## config.mk

```make
export PLATFORM = asap7
export DESIGN_NAME = display_scan_controller_flat
export DESIGN_NICKNAME = d
export VERILOG_FILES = /design/src/rtl/display_scan_controller_if.sv /design/src/rtl/display_scan_controller.sv /design/src/flat_wrapper.sv
export SDC_FILE = /design/constraint.sdc
export NUM_CORES = 1
export LEC_CHECK = 0
export BUFFER_PORTS_ARGS = -buffer_cell BUFx2_ASAP7_75t_R
export CAP_MARGIN = 20
export CORE_UTILIZATION = 29
export CORNER = BC
export CTS_BUF_LIST = BUFx4_ASAP7_75t_R BUFx8_ASAP7_75t_R
export DETAILED_ROUTE_END_ITERATION = 10
export SLEW_MARGIN = 20
export SYNTH_ARGS = -nofsm -noshare
export SYNTH_HDL_FRONTEND = slang
export SYNTH_SLANG_ARGS = --single-unit
```

## constraint.sdc

```tcl
# times in ps, capacitances in fF
create_clock -name clk -period 585 [get_ports clk]
set_clock_uncertainty 20 [all_clocks]
set_input_delay 29.25 -clock clk [delete_from_list [all_inputs] [get_ports clk]]
set_output_delay 29.25 -clock clk [all_outputs]
set_load 5 [all_outputs]
```

## src/rtl/display_scan_controller_if.sv

```systemverilog
// Display scan bus: digit data and control toward the scanner, decoder/enable drive back out.
interface display_scan_controller_if #(
    parameter int NUM_DIGITS = 6
);
    logic                    en;
    logic [4*NUM_DIGITS-1:0] digits;
    logic [NUM_DIGITS-1:0]   alpha;
    logic [NUM_DIGITS-1:0]   blink;
    logic [3:0]              value;
    logic                    mode;
    logic [NUM_DIGITS-1:0]   digit_en;
    logic                    frame_start;

    modport master (
        output en, digits, alpha, blink,
        input  value, mode, digit_en, frame_start
    );

    modport slave (
        input  en, digits, alpha, blink,
        output value, mode, digit_en, frame_start
    );
endinterface

```

## src/rtl/display_scan_controller.sv

```systemverilog
// Time-multiplexed seven-segment scan: per-slot blanking guard, blink suppression,
// and a per-frame snapshot of the digit data.
//
// state   | meaning
// S_IDLE  | scanning stopped, all digits dark, value/mode held
// S_BLANK | start of slot, decoder fed, digit dark (anti-ghosting guard)
// S_DRIVE | rest of slot, current digit lit unless blinked off
module display_scan_controller #(
    parameter int NUM_DIGITS   = 6,
    parameter int DIV          = 1000,
    parameter int BLANK        = 16,
    parameter int BLINK_FRAMES = 50
) (
    input  logic                      clk,
    input  logic                      reset,
    display_scan_controller_if.slave  bus
);
    localparam int CW = (DIV > 1) ? $clog2(DIV) : 1;
    localparam int IW = (NUM_DIGITS > 1) ? $clog2(NUM_DIGITS) : 1;
    localparam int FW = (BLINK_FRAMES > 1) ? $clog2(BLINK_FRAMES) : 1;

    localparam logic [CW-1:0] CNT_LAST   = CW'(DIV - 1);
    localparam logic [CW-1:0] BLANK_LAST = CW'((BLANK > 0) ? BLANK - 1 : 0);
    localparam logic [IW-1:0] IDX_LAST   = IW'(NUM_DIGITS - 1);
    localparam logic [FW-1:0] FCNT_LAST  = FW'(BLINK_FRAMES - 1);

    typedef enum logic [1:0] {S_IDLE, S_BLANK, S_DRIVE} state_t;

    state_t                  state, state_n;
    logic [CW-1:0]           cnt, cnt_n;
    logic [IW-1:0]           idx, idx_n;
    logic [FW-1:0]           fcnt, fcnt_n;
    logic                    blink_phase, blink_phase_n;
    logic [4*NUM_DIGITS-1:0] snap_digits, snap_digits_n;
    logic [NUM_DIGITS-1:0]   snap_alpha, snap_alpha_n;
    logic [NUM_DIGITS-1:0]   snap_blink, snap_blink_n;
    logic [3:0]              value_q, value_n;
    logic                    mode_q, mode_n;
    logic [NUM_DIGITS-1:0]   digit_en_q, digit_en_n;
    logic                    frame_start_q, frame_start_n;

    state_t slot_entry;
    assign slot_entry = (BLANK == 0) ? S_DRIVE : S_BLANK;

    always_ff @(posedge clk or posedge reset) begin
        if (reset) begin
            state         <= S_IDLE;
            cnt           <= '0;
            idx           <= '0;
            fcnt          <= '0;
            blink_phase   <= 1'b0;
            snap_digits   <= '0;
            snap_alpha    <= '0;
            snap_blink    <= '0;
            value_q       <= '0;
            mode_q        <= 1'b0;
            digit_en_q    <= '0;
            frame_start_q <= 1'b0;
        end else begin
            state         <= state_n;
            cnt           <= cnt_n;
            idx           <= idx_n;
            fcnt          <= fcnt_n;
            blink_phase   <= blink_phase_n;
            snap_digits   <= snap_digits_n;
            snap_alpha    <= snap_alpha_n;
            snap_blink    <= snap_blink_n;
            value_q       <= value_n;
            mode_q        <= mode_n;
            digit_en_q    <= digit_en_n;
            frame_start_q <= frame_start_n;
        end
    end

    always_comb begin
        state_n       = state;
        cnt_n         = cnt;
        idx_n         = idx;
        fcnt_n        = fcnt;
        blink_phase_n = blink_phase;
        snap_digits_n = snap_digits;
        snap_alpha_n  = snap_alpha;
        snap_blink_n  = snap_blink;
        frame_start_n = 1'b0;
        value_n       = value_q;
        mode_n        = mode_q;
        digit_en_n    = '0;

        if (!bus.en) begin
            state_n       = S_IDLE;
            cnt_n         = '0;
            idx_n         = '0;
            fcnt_n        = '0;
            blink_phase_n = 1'b0;
        end else begin
            case (state)
                S_IDLE: begin
                    state_n       = slot_entry;
                    cnt_n         = '0;
                    idx_n         = '0;
                    snap_digits_n = bus.digits;
                    snap_alpha_n  = bus.alpha;
                    snap_blink_n  = bus.blink;
                    frame_start_n = 1'b1;
                end
                S_BLANK, S_DRIVE: begin
                    if (cnt == CNT_LAST) begin
                        cnt_n   = '0;
                        state_n = slot_entry;
                        if (idx == IDX_LAST) begin
                            idx_n         = '0;
                            snap_digits_n = bus.digits;
                            snap_alpha_n  = bus.alpha;
                            snap_blink_n  = bus.blink;
                            frame_start_n = 1'b1;
                            if (fcnt == FCNT_LAST) begin
                                fcnt_n        = '0;
                                blink_phase_n = ~blink_phase;
                            end else begin
                                fcnt_n = fcnt + FW'(1);
                            end
                        end else begin
                            idx_n = idx + IW'(1);
                        end
                    end else begin
                        cnt_n = cnt + CW'(1);
                        if (state == S_BLANK && cnt == BLANK_LAST)
                            state_n = S_DRIVE;
                    end
                end
                default: state_n = S_IDLE;
            endcase

            // Decoder inputs follow the slot from its first cycle so segments settle while dark.
            value_n = snap_digits_n[{idx_n, 2'b00} +: 4];
            mode_n  = snap_alpha_n[idx_n];
            if (state_n == S_DRIVE && !(blink_phase_n && snap_blink_n[idx_n]))
                digit_en_n = NUM_DIGITS'(1) << idx_n;
        end
    end

    assign bus.value       = value_q;
    assign bus.mode        = mode_q;
    assign bus.digit_en    = digit_en_q;
    assign bus.frame_start = frame_start_q;
endmodule

```

## src/flat_wrapper.sv

```systemverilog
// flat-port wrapper written by rule: the top's interface ports become plain ports
module display_scan_controller_flat 
#(
    parameter int NUM_DIGITS   = 6,
    parameter int DIV          = 1000,
    parameter int BLANK        = 16,
    parameter int BLINK_FRAMES = 50
)
  (clk, reset, bus_en, bus_digits, bus_alpha, bus_blink, bus_value, bus_mode, bus_digit_en, bus_frame_start);
  display_scan_controller_if #(.NUM_DIGITS(NUM_DIGITS)) bus_i ();
  input  logic clk;
  input  logic reset;
  input wire logic [$bits(bus_i.en)-1:0] bus_en;
  input wire logic [$bits(bus_i.digits)-1:0] bus_digits;
  input wire logic [$bits(bus_i.alpha)-1:0] bus_alpha;
  input wire logic [$bits(bus_i.blink)-1:0] bus_blink;
  output wire logic [$bits(bus_i.value)-1:0] bus_value;
  output wire logic [$bits(bus_i.mode)-1:0] bus_mode;
  output wire logic [$bits(bus_i.digit_en)-1:0] bus_digit_en;
  output wire logic [$bits(bus_i.frame_start)-1:0] bus_frame_start;
  assign bus_i.en = bus_en;
  assign bus_i.digits = bus_digits;
  assign bus_i.alpha = bus_alpha;
  assign bus_i.blink = bus_blink;
  assign bus_value = bus_i.value;
  assign bus_mode = bus_i.mode;
  assign bus_digit_en = bus_i.digit_en;
  assign bus_frame_start = bus_i.frame_start;
  display_scan_controller #(.NUM_DIGITS(NUM_DIGITS), .DIV(DIV), .BLANK(BLANK), .BLINK_FRAMES(BLINK_FRAMES)) u_core (.clk(clk), .reset(reset), .bus(bus_i));
endmodule
```

==> results by group, run 1 <==
Run status
  • Outcome: complete, no violations

Routing
  • M2 wire length: 567 um
  • 1st-iter DRT viols: about 140
  • M4 WL: 108 um
  • DR DRC count: 0
  • M3 WL: between 600 and 700 um
  • DRT Wirelength: 1380 um
  • WL/cell: roughly 1.9 um
  • Via-to-Cell Ratio: around 6.6
  • Drt first pass iters: 4
  • Vias: 4806
  • Routed Antenna Nets: 0

Die
  • Rows: 52
  • DIE WIDTH: roughly 16 um
  • Core ar.: 201 sq um
  • Die height: 16.3 um
  • Initial Utilization: around 30%
  • I/O pins: slightly above 50
  • DIE AREA: 267 sq um

CTS
  • Clk sinks: 70
  • Longest Clk Path Bufs: 2
  • Worst-Skew Late Latency: around 47 ps
  • Num CTS Buffers: 9
  • CTS tree: built
  • H-Tree Depth: 3
  • Clock slew at reported path FFs: about 16 ps
  • Setup Buffers After CTS: 0
  • Clock root cell: BUFx4

Pwr
  • Leakage dissipation: 34.0 nW
  • Worst vdd ir: roughly 1.3 mV
  • Power density cells: approximately 4800 nW/um^2

Critical path
  • FF-to-FF setup slack: 195 ps
  • Crit Path Category: reg2reg
  • Worst-path fanout max: 66
  • CP arrival: roughly 400 ps
  • Startpoint Class: flip-flop
  • WP data required: 598 ps
  • CP endpoint kind: flip-flop

Logic synthesis
  • Synth top area share: between 40 and 50%
  • Largest cells by area after synthesis: DFFASRHQNx1 (44%), AO21x1 (9.5%), AND3x1 (6.2%), OA211x2 (4.5%), INVx1 (4.2%)
  • Synthesized instance count: between 400 and 500
  • Yosys warnings: 1
  • #FFs+latches synth: 70
  • Seq/Total Area, Yosys: 44.5%
  • Mean post-synth cell area: approximately 0.14 sq um
  • Netlist cell types: 36
  • Dominant cell type by area after synthesis: DFFASRHQNx1
  • Synthesized cell area: between 50 and 60 sq um

Final layout
  • Fraction of layout cells with a size suffix above 1: between 30% and 40%
  • Most common cell after layout, fill and taps aside: BUFx2
  • Antenna cells: 0
  • Area growth, synth to finish: 25.3%
  • Filler cells: 993
  • Total Nets Final: 657
  • Most frequent cells in the layout: BUFx2 (131), DFFASRHQNx1 (70), TIEHIx1 (70)
  • Multi-input gate area: between 20 and 30 sq um
  • Seq. cell area: 26.5 sq um

Global routing
  • Vias in the first global route: between 4000 and 5000
  • GRT Total Usage: 6.42%
  • Pin count of the biggest net entering global routing: between 70 and 80
  • First-pass GRT wire length: about 2200 um
  • Gr ovfl total: 0

Timing
  • Final period util: between 60% and 70%
  • Finish-stage setup viols: 0
  • FMAX: around 2600 MHz
  • Fin Setup TNS: 0 ps
  • Slew @ Worst Pin: 183 ps
  • RSZ-0062 raised after global routing: no
  • Crit path time final: 390 ps
  • Final Hold Fails: 0
  • Hold WS: between 2 and 2.5 ps
  • Max-Slew Margin vs Limit: between 40% and 50%
  • Slew Limit Fails: 0

Placement
  • IO Port Bufs: 50
  • Gp weighted congestion: between 0.5 and 0.6
  • Post-detail-place hpwl: between 900 and 1000 um

Run
  • Maxcap violations: 0

Hold path
  • Worst hold path type: in2reg
[synth_stat cells (all sizes together)]
library cell,count
NAND2,20
OAI22,1
AND2,17
OR2,6
AO222,3
XOR2,5
AO21,65
OA22,2
DFFASRHQN,70
TIEHI,1
BUF,33
AOI21,1
AND3,43
OR3,12
AO32,2
OR5,4
OA211,23
INV,57
OR4,8
XNOR2,2
OA21,14
AND4,9
AO22,7
NOR3,1
AO221,9
AOI211,2
NOR2,14
OAI21,5
[report_power, final]
part	total [W]	switching [W]	internal, W
combinational	0.0000936	0.0000449	0.0000487
clock	0.000119	0.0000643	0.0000546
sequential	0.000150	0.00000650	0.000143
[flip-flops by register name, summed over array words and instances, names as in the netlist]
name / count
u_core.cnt: 10
u_core.bus.digit_en: 6
u_core.snap_digits: 24
u_core.snap_blink: 6
u_core.idx: 3
u_core.snap_alpha: 6
u_core.blink_phase: 1
u_core.state: 2
u_core.bus.value: 4
u_core.bus.mode: 1
u_core.bus.frame_start: 1
u_core.fcnt: 6
[repair_timing]
action / in CTS / in global routing
gates resized for setup: 0 / 0
endpoints found under the hold margin: 36 / 19
hold buffers: 78 / 3
[per-layer routing]
layer	GRT usage, %	vias up	share of wire [%]
M5	2.07	0	3.1
M7	0	-	0
M2	15.2	2682	41
M3	12.6	266	48
M4	1.48	43	7.8
M6	0	0	0
M1	-	1815	-
[path summary, 6_finish.rpt]
check,startpoint,to,cells after the start
max in group asynchronous,reset,u_core.snap_digits[9],5
worst min register to register,u_core.snap_digits[1],u_core.snap_digits[1],2
worst max-delay path,u_core.state[0],u_core.bus.value[3],8
worst max register to register,u_core.state[0],u_core.bus.value[3],8
worst min-delay path,bus_blink[2],u_core.snap_blink[2],4
min in group asynchronous,reset,u_core.snap_digits[16],4
[per-stage QoR]
step	util (%)	worst slack, ps	std cells	instance area (sq um)	total power (W)
4_1_cts	36.8	199	721	73.9	0.000362
3_5_place_dp	33.2	202	628	66.7	0.000232
5_1_grt	37.2	183	726	74.8	0.000374
2_1_floorplan	-	302	505	62.7	0.000217
3_3_place_gp	33.2	208	628	66.7	0.000231
6_report	37.2	195	726	74.8	0.000362
[area by class of cell]
class	instances	area share, %
Multi-Input combinational cell	275	37.1
Sequential cell	70	35.5
Timing Repair Buffer	135	13.9
Tie cell	70	4.10
Tap cell	104	4.06
Inverter	57	3.35
Clock buffer	11	1.70
Clock inverter	4	0.351
[cell families after synthesis]
group / Yosys count / synth area share, %
AOI/OAI and AO/OA: 134 / 23.9
and+or+nand+nor: 134 / 20.6
buffers and inverters: 90 / 9.02
DFF: 70 / 44.5
xor gates and xnor gates: 7 / 1.88
other: 1 / 0.0733
[worst max-delay path: stages (launching register included)]
cell,delay [ps]
DFFASRHQNx1,63
NOR2x2,30
OR5x1,79
OAI21x1,25
BUFx3,59
AO21x1,25
AO222x2,20
AO21x1,15
AO221x1,19
Power figures use the tool's default switching activity.
==> inputs of run 2 (changes only) <==
==> constraint.sdc (replaced) <==
# times in ps, capacitances in fF
create_clock -name clk -period 322 [get_ports clk]
set_clock_uncertainty 20 [all_clocks]
set_input_delay 16.1 -clock clk [delete_from_list [all_inputs] [get_ports clk]]
set_output_delay 16.1 -clock clk [all_outputs]
set_load 5 [all_outputs]
==> results by group, run 2 (same netlist as run 1, synthesis figures left out) <==
Routing
  • Vias: 5040 (was 4806)
  • DRT Wirelength: 1440 um (was 1380 um)
  • WL/cell: 1.84 um (was 1.90 um)
  • Routed Antenna Nets: 0 (unchanged)
  • Via-to-Cell Ratio: 6.45 (was 6.62)
  • DR DRC count: 0 (unchanged)
  • Drt first pass iters: 4 (unchanged)
  • 1st-iter DRT viols: 151 (was 137)

Critical path
  • CP endpoint kind: flip-flop (unchanged)
  • WP data required: 336 ps (was 598 ps)
  • CP arrival: 329 ps (was 402 ps)
  • Startpoint Class: flip-flop (unchanged)
  • Worst-path fanout max: 45 (was 66)
  • Crit path from: u_core.cnt[1] (was u_core.state[0])
  • Crit Path Category: reg2reg (unchanged)
  • Critical register-to-register path startpoint: u_core.cnt[1] (was u_core.state[0])

Global routing
  • First-pass GRT wire length: 2340 um (was 2210 um)
  • Vias in the first global route: 4773 (was 4439)
  • GRT Total Usage: 6.84% (was 6.42%)
  • Pin count of the biggest net entering global routing: 60 (was 71)
  • Gr ovfl total: 0 (unchanged)

Run status
  • Outcome: complete, no violations (unchanged)

Timing
  • Final period util: 97.9% (was 66.7%)
  • PnR worst setup slack: 6.67 ps (was 195 ps)
  • Finish-stage setup viols: 0 (unchanged)
  • Slew @ Worst Pin: 147 ps (was 183 ps)
  • RSZ-0062 raised after global routing: no (unchanged)
  • Slew Limit Fails: 0 (unchanged)
  • Fin Setup TNS: 0 ps (unchanged)
  • Max-Slew Margin vs Limit: 54.1% (was 42.8%)
  • Final Hold Fails: 0 (unchanged)
  • Crit path time final: 315 ps (was 390 ps)
  • FMAX: 3170 MHz (was 2560 MHz)

Final layout
  • Total Nets Final: 712 (was 657)
  • Filler cells: 984 (was 993)
  • Area growth, synth to finish: 32.3% (was 25.3%)
  • Most frequent cells in the layout: BUFx2 (172), DFFASRHQNx1 (70), TIEHIx1 (70) (was BUFx2 (131), DFFASRHQNx1 (70), TIEHIx1 (70))
  • Final Core Density: 39.3% (was 37.2%)
  • Reg with most FFs: u_core.snap_digits (unchanged)
  • Largest register FFs: 24 (unchanged)
  • Multi-input gate area: 27.7 sq um (about the same)
  • Most common cell after layout, fill and taps aside: BUFx2 (unchanged)
  • Antenna cells: 0 (unchanged)
  • Seq. cell area: 26.5 sq um (unchanged)
  • Regs by FF count: u_core.snap_digits: 24 flops, u_core.cnt: 10 flops (unchanged)
  • Final instance area: 79.0 sq um (was 74.8 sq um)
  • Fraction of layout cells with a size suffix above 1: 42.5% (was 37.1%)

Die
  • Rows: 52 (unchanged)
  • I/O pins: 51 (unchanged)
  • DIE AREA: 267 sq um (unchanged)
  • Core ar.: 201 sq um (unchanged)
  • Initial Utilization: 29.7% (unchanged)
  • DIE WIDTH: 16.3 um (unchanged)
  • Die height: 16.3 um (unchanged)

Hold path
  • Min-Delay Startpoint: bus_alpha[0] (was bus_blink[2])
  • Worst hold path type: in2reg (unchanged)

CTS
  • Worst-Skew Late Latency: 47 ps (about the same)
  • Longest Clk Path Bufs: 2 (unchanged)
  • Clock root cell: BUFx4 (unchanged)
  • H-Tree Depth: 3 (unchanged)
  • Num CTS Buffers: 9 (unchanged)
  • CTS tree: built (unchanged)
  • Clock slew at reported path FFs: 17 ps (was 16 ps)
  • Clk sinks: 70 (unchanged)

Placement
  • IO Port Bufs: 50 (unchanged)
  • Gp weighted congestion: 0.563 (was 0.545)
  • Post-detail-place hpwl: 974 um (was 905 um)
  • DP Worst Slack: 23.4 ps (was 202 ps)
  • Post-DP Area: 68.2 sq um (was 66.7 sq um)

Pwr
  • Worst vdd ir: 2.29 mV (was 1.26 mV)
  • Power density cells: 8820 nW/um^2 (was 4850 nW/um^2)
  • Leakage dissipation: 37.9 nW (was 34.0 nW)

Run
  • Maxcap violations: 0 (unchanged)
==> run 2: where the power goes <==
part           switching [W]  internal (W)  total (W)
registers          0.0000110      0.000261   0.000272
logic              0.0000858     0.0000946   0.000180
clock network       0.000118      0.000127   0.000245
==> run 2: metrics by stage <==
stage	hold WS, ps	instances	total power [W]
5_1_grt	0.911	782	0.000722
4_1_cts	1.21	782	0.000699
3_3_place_gp	5.25	644	0.000422
3_5_place_dp	5.11	644	0.000423
6_report	3.47	782	0.000697
2_1_floorplan	0.984	505	0.000395
==> run 2: worst max-delay path: stages (launching register included) <==
cell and delay [ps]:
DFFASRHQNx1 56, OR2x2 22, OR5x1 52, OAI21x1 24
BUFx6f 26, NAND2x1 12, BUFx6f 27, NAND2x1 15
OA21x2 17, BUFx2 12
==> run 2: repair_timing <==
action	4_1_cts	5_1_grt
gates resized for setup	0	1
endpoints found under the hold margin	60	0
setup endpoints to repair	0	4
hold buffers	122	0
setup buffers	0	0
==> run 2: final cells by class <==
cell class / count / area share, %
Clock inverter: 2 / 0.222
Inverter: 57 / 3.18
Clock buffer: 14 / 2.09
Tap cell: 104 / 3.84
Multi-Input combinational cell: 275 / 35.1
Timing Repair Buffer: 190 / 18.1
Sequential cell: 70 / 33.6
Tie cell: 70 / 3.88
==> run 2: worst paths after layout <==
path,depth (start not counted),endpoint,slack [ps]
setup / recovery,9,u_core.snap_digits[4],7
hold / removal,5,u_core.bus.mode,3
setup reg to reg,9,u_core.snap_digits[4],7
hold reg to reg,2,u_core.snap_digits[14],28
max in group asynchronous,7,u_core.snap_digits[0],211
min in group asynchronous,7,u_core.snap_digits[18],14
==> run 2: layer usage <==
layer | vias to the layer above | track usage [%] | wire length (um) | part of all wire, %
M7 | - | 0 | 0 | 0
M6 | 0 | 0 | 0 | 0
M5 | 0 | 2.11 | 39 | 2.7
M4 | 39 | 1.48 | 97 | 6.7
M3 | 260 | 14.2 | 736 | 51
M2 | 2815 | 15.4 | 567 | 39
M1 | 1926 | - | - | -
==> inputs of run 3 (changes only) <==
--- a/config.mk
+++ b/config.mk
@@ -11,6 +11,8 @@
 export CORNER = BC
 export CTS_BUF_LIST = BUFx4_ASAP7_75t_R BUFx8_ASAP7_75t_R
 export DETAILED_ROUTE_END_ITERATION = 10
+export PLACE_DENSITY = 0.59
+export RECOVER_POWER = 50
 export SLEW_MARGIN = 20
 export SYNTH_ARGS = -nofsm -noshare
 export SYNTH_HDL_FRONTEND = slang
==> results by group, run 3 (same netlist as run 1, synthesis figures left out) <==
Routing
  • Drt first pass iters: 4 (unchanged)
  • Routed Antenna Nets: 0 (unchanged)
  • DR DRC count: 0 (unchanged)
  • DRT Wirelength: 1480 um (was 1440 um)
  • 1st-iter DRT viols: 148 (was 151)
  • WL/cell: 1.87 um (was 1.84 um)
  • Via-to-Cell Ratio: 6.61 (was 6.45)
  • Vias: 5244 (was 5040)

Final layout
  • Final instance area: 79.5 sq um (was 79.0 sq um)
  • Most frequent cells in the layout: BUFx2 (178), DFFASRHQNx1 (70), TIEHIx1 (70) (was BUFx2 (172), DFFASRHQNx1 (70), TIEHIx1 (70))
  • Fraction of layout cells with a size suffix above 1: 43.4% (was 42.5%)
  • Layout Cells excl Fill: 793 (was 782)
  • Most common cell after layout, fill and taps aside: BUFx2 (unchanged)
  • Area growth, synth to finish: 33.3% (was 32.3%)
  • Total Nets Final: 724 (was 712)
  • Antenna cells: 0 (unchanged)
  • Largest register FFs: 24 (unchanged)
  • Regs by FF count: u_core.snap_digits: 24 flops, u_core.cnt: 10 flops (unchanged)
  • Final Core Density: 39.6% (was 39.3%)
  • Reg with most FFs: u_core.snap_digits (unchanged)

CTS
  • Longest Clk Path Bufs: 2 (unchanged)
  • Clock root cell: BUFx4 (unchanged)
  • H-Tree Depth: 3 (unchanged)
  • CTS tree: built (unchanged)
  • Clk sinks: 70 (unchanged)
  • Clock slew at reported path FFs: 17 ps (about the same)
  • Num CTS Buffers: 9 (unchanged)
  • Worst-Skew Late Latency: 47 ps (about the same)

Die
  • Initial Utilization: 29.7% (unchanged)
  • DIE AREA: 267 sq um (unchanged)
  • Core ar.: 201 sq um (unchanged)
  • DIE WIDTH: 16.3 um (unchanged)
  • Rows: 52 (unchanged)
  • Die height: 16.3 um (unchanged)
  • I/O pins: 51 (unchanged)

Global routing
  • Gr ovfl total: 0 (unchanged)
  • Pin count of the biggest net entering global routing: 71 (was 60)
  • M3 global-route usage: 14.0% (was 14.2%)
  • GR Util M4: 1.20% (was 1.48%)
  • Vias in the first global route: 4812 (was 4773)
  • GR Util M2: 16.1% (was 15.4%)
  • GRT Total Usage: 6.87% (was 6.84%)
  • First-pass GRT wire length: 2360 um (was 2340 um)
  • Top Usage Layer GRT: M2 (unchanged)

Timing
  • Max-Slew Margin vs Limit: 66.1% (was 54.1%)
  • FMAX: 3100 MHz (was 3170 MHz)
  • Slew Limit Fails: 0 (unchanged)
  • Crit path time final: 322 ps (was 315 ps)
  • Finish-stage setup viols: 1 (was 0)
  • Final period util: 100% (was 97.9%)
  • RSZ-0062 raised after global routing: no (unchanged)
  • Slew @ Worst Pin: 108 ps (was 147 ps)
  • Final Hold Fails: 0 (unchanged)
  • PnR worst setup slack: -0.0669 ps (was 6.67 ps)

Pwr
  • Worst vdd ir: 2.24 mV (was 2.29 mV)
  • NetSw: 0.000215 W (about the same)
  • Sequential power share: 40.8% (was 39.0%)
  • Part of the power in the clock network: 31.7% (was 35.1%)
  • Comb power frac: 27.5% (was 25.9%)
  • Cell-internal power: 0.000450 W (was 0.000482 W)
  • Power density cells: 8370 nW/um^2 (was 8820 nW/um^2)
  • Switching Fraction: 32.3% (was 30.8%)
  • Leakage dissipation: 38.6 nW (was 37.9 nW)

Placement
  • Placed Cells: 641 (was 644)
  • Post-DP Area: 67.9 sq um (was 68.2 sq um)
  • IO Port Bufs: 50 (unchanged)
  • Post-detail-place hpwl: 968 um (was 974 um)
  • DP Worst Slack: 21.4 ps (was 23.4 ps)
  • Gp weighted congestion: 0.523 (was 0.563)

Critical path
  • CP arrival: 337 ps (was 329 ps)
  • RR Endpoint: u_core.snap_blink[2] (was u_core.snap_digits[4])
  • CP endpoint kind: flip-flop (unchanged)
  • WP data required: 336 ps (about the same)
  • Critical register-to-register path startpoint: u_core.cnt[2] (was u_core.cnt[1])
  • Crit Path Category: reg2reg (unchanged)
  • R2R cell count: 9 (unchanged)
  • Worst-path cell chain: OR2x2 > OR5x2 > OAI21x1 > BUFx6f > NAND2x1 > BUFx6f > NAND2x1 > OA21x2 > BUFx2 (was OR2x2 > OR5x1 > OAI21x1 > BUFx6f > NAND2x1 > BUFx6f > NAND2x1 > OA21x2 > BUFx2)
  • Delay of the slowest cell on the worst path: 54 ps (was 56 ps)
  • Worst-path fanout max: 42 (was 45)
  • Crit-path slowest cell: DFFASRHQNx1 (unchanged)
  • Startpoint Class: flip-flop (unchanged)
  • FF-to-FF setup slack: -0.07 ps (was 7 ps)

Hold path
  • WHS Endpoint: u_core.bus.mode (unchanged)
  • Number of cells on the worst hold path: 5 (unchanged)
  • Min-Delay Startpoint: bus_alpha[0] (unchanged)
  • Worst hold path type: in2reg (unchanged)

Run status
  • Outcome: finished with violations (was complete, no violations)
  • Failing checks: negative setup slack

Run
  • Maxcap violations: 0 (unchanged)
run 3: cell types whose count changed in the layout (fill, tap and decap cells not counted), moves of 2 or more:
cell   previous run  this run
BUFx8             3         1
BUFx3            15        22
INVx2             1         3
BUFx2           172       178
run 3: per-stage QoR:
step	TNS (ps)	hold slack [ps]	total power (W)
3_5_place_dp	0	14.0	0.000423
5_1_grt	0	2.17	0.000688
3_3_place_gp	0	13.9	0.000422
6_report	-0.0669	3.70	0.000665
2_1_floorplan	0	0.984	0.000395
4_1_cts	0	1.68	0.000666
run 3: how the worst max path moves through the flow:
stage	from	endpoint	cells past startpoint
global route	u_core.cnt[6]	u_core.snap_digits[9]	9
global placement	u_core.cnt[1]	u_core.bus.digit_en[1]	7
CTS	u_core.cnt[5]	u_core.snap_digits[9]	9
detailed placement	u_core.cnt[5]	u_core.bus.digit_en[3]	7
finish	u_core.cnt[2]	u_core.snap_blink[2]	9
floorplan	u_core.cnt[5]	u_core.bus.digit_en[2]	8
run 3: final cells by class:
cell class / count / area [sq um]
Timing Repair Buffer: 202 / 15.2
Clock buffer: 11 / 1.20
Fill cell: 1026 / 121
Tie cell: 70 / 3.06
Sequential cell: 70 / 26.5
Multi-Input combinational cell: 275 / 27.7
Clock inverter: 4 / 0.277
Inverter: 57 / 2.49
Tap cell: 104 / 3.03
run 3: per-layer routing:
| layer | routed length [um] | share of wire (%) | vias up |
|---|---|---|---|
| M5 | 38 | 2.6 | 0 |
| M7 | 0 | 0 | - |
| M4 | 132 | 8.9 | 41 |
| M2 | 576 | 39 | 2914 |
| M1 | - | - | 1949 |
| M6 | 0 | 0 | 0 |
| M3 | 733 | 50 | 340 |
run 3: power groups by stage:
stage	Combinational (W)	Sequential, W	Clock, W
after floorplan	0.000118	0.000277	0
after global placement	0.000144	0.000278	0
after detailed placement	0.000144	0.000278	0
after CTS	0.000179	0.000272	0.000215
after global routing	0.000192	0.000272	0.000224
final	0.000183	0.000271	0.000211
run 3: critical path: cells and delay by family (launching register included):
family                 cells  cell delay (ps)
AOI/OAI and AO/OA          2               37
buffers and inverters      3               56
DFF                        1               54
and+or+nand+nor            4              110
run 3: what timing repair did:
item / 4_1_cts / 5_1_grt
setup buffers: 0 / 9
gates resized for setup: 0 / 2
endpoints found under the hold margin: 53 / 29
hold buffers: 121 / 5
endpoints found under the setup margin: 0 / 8
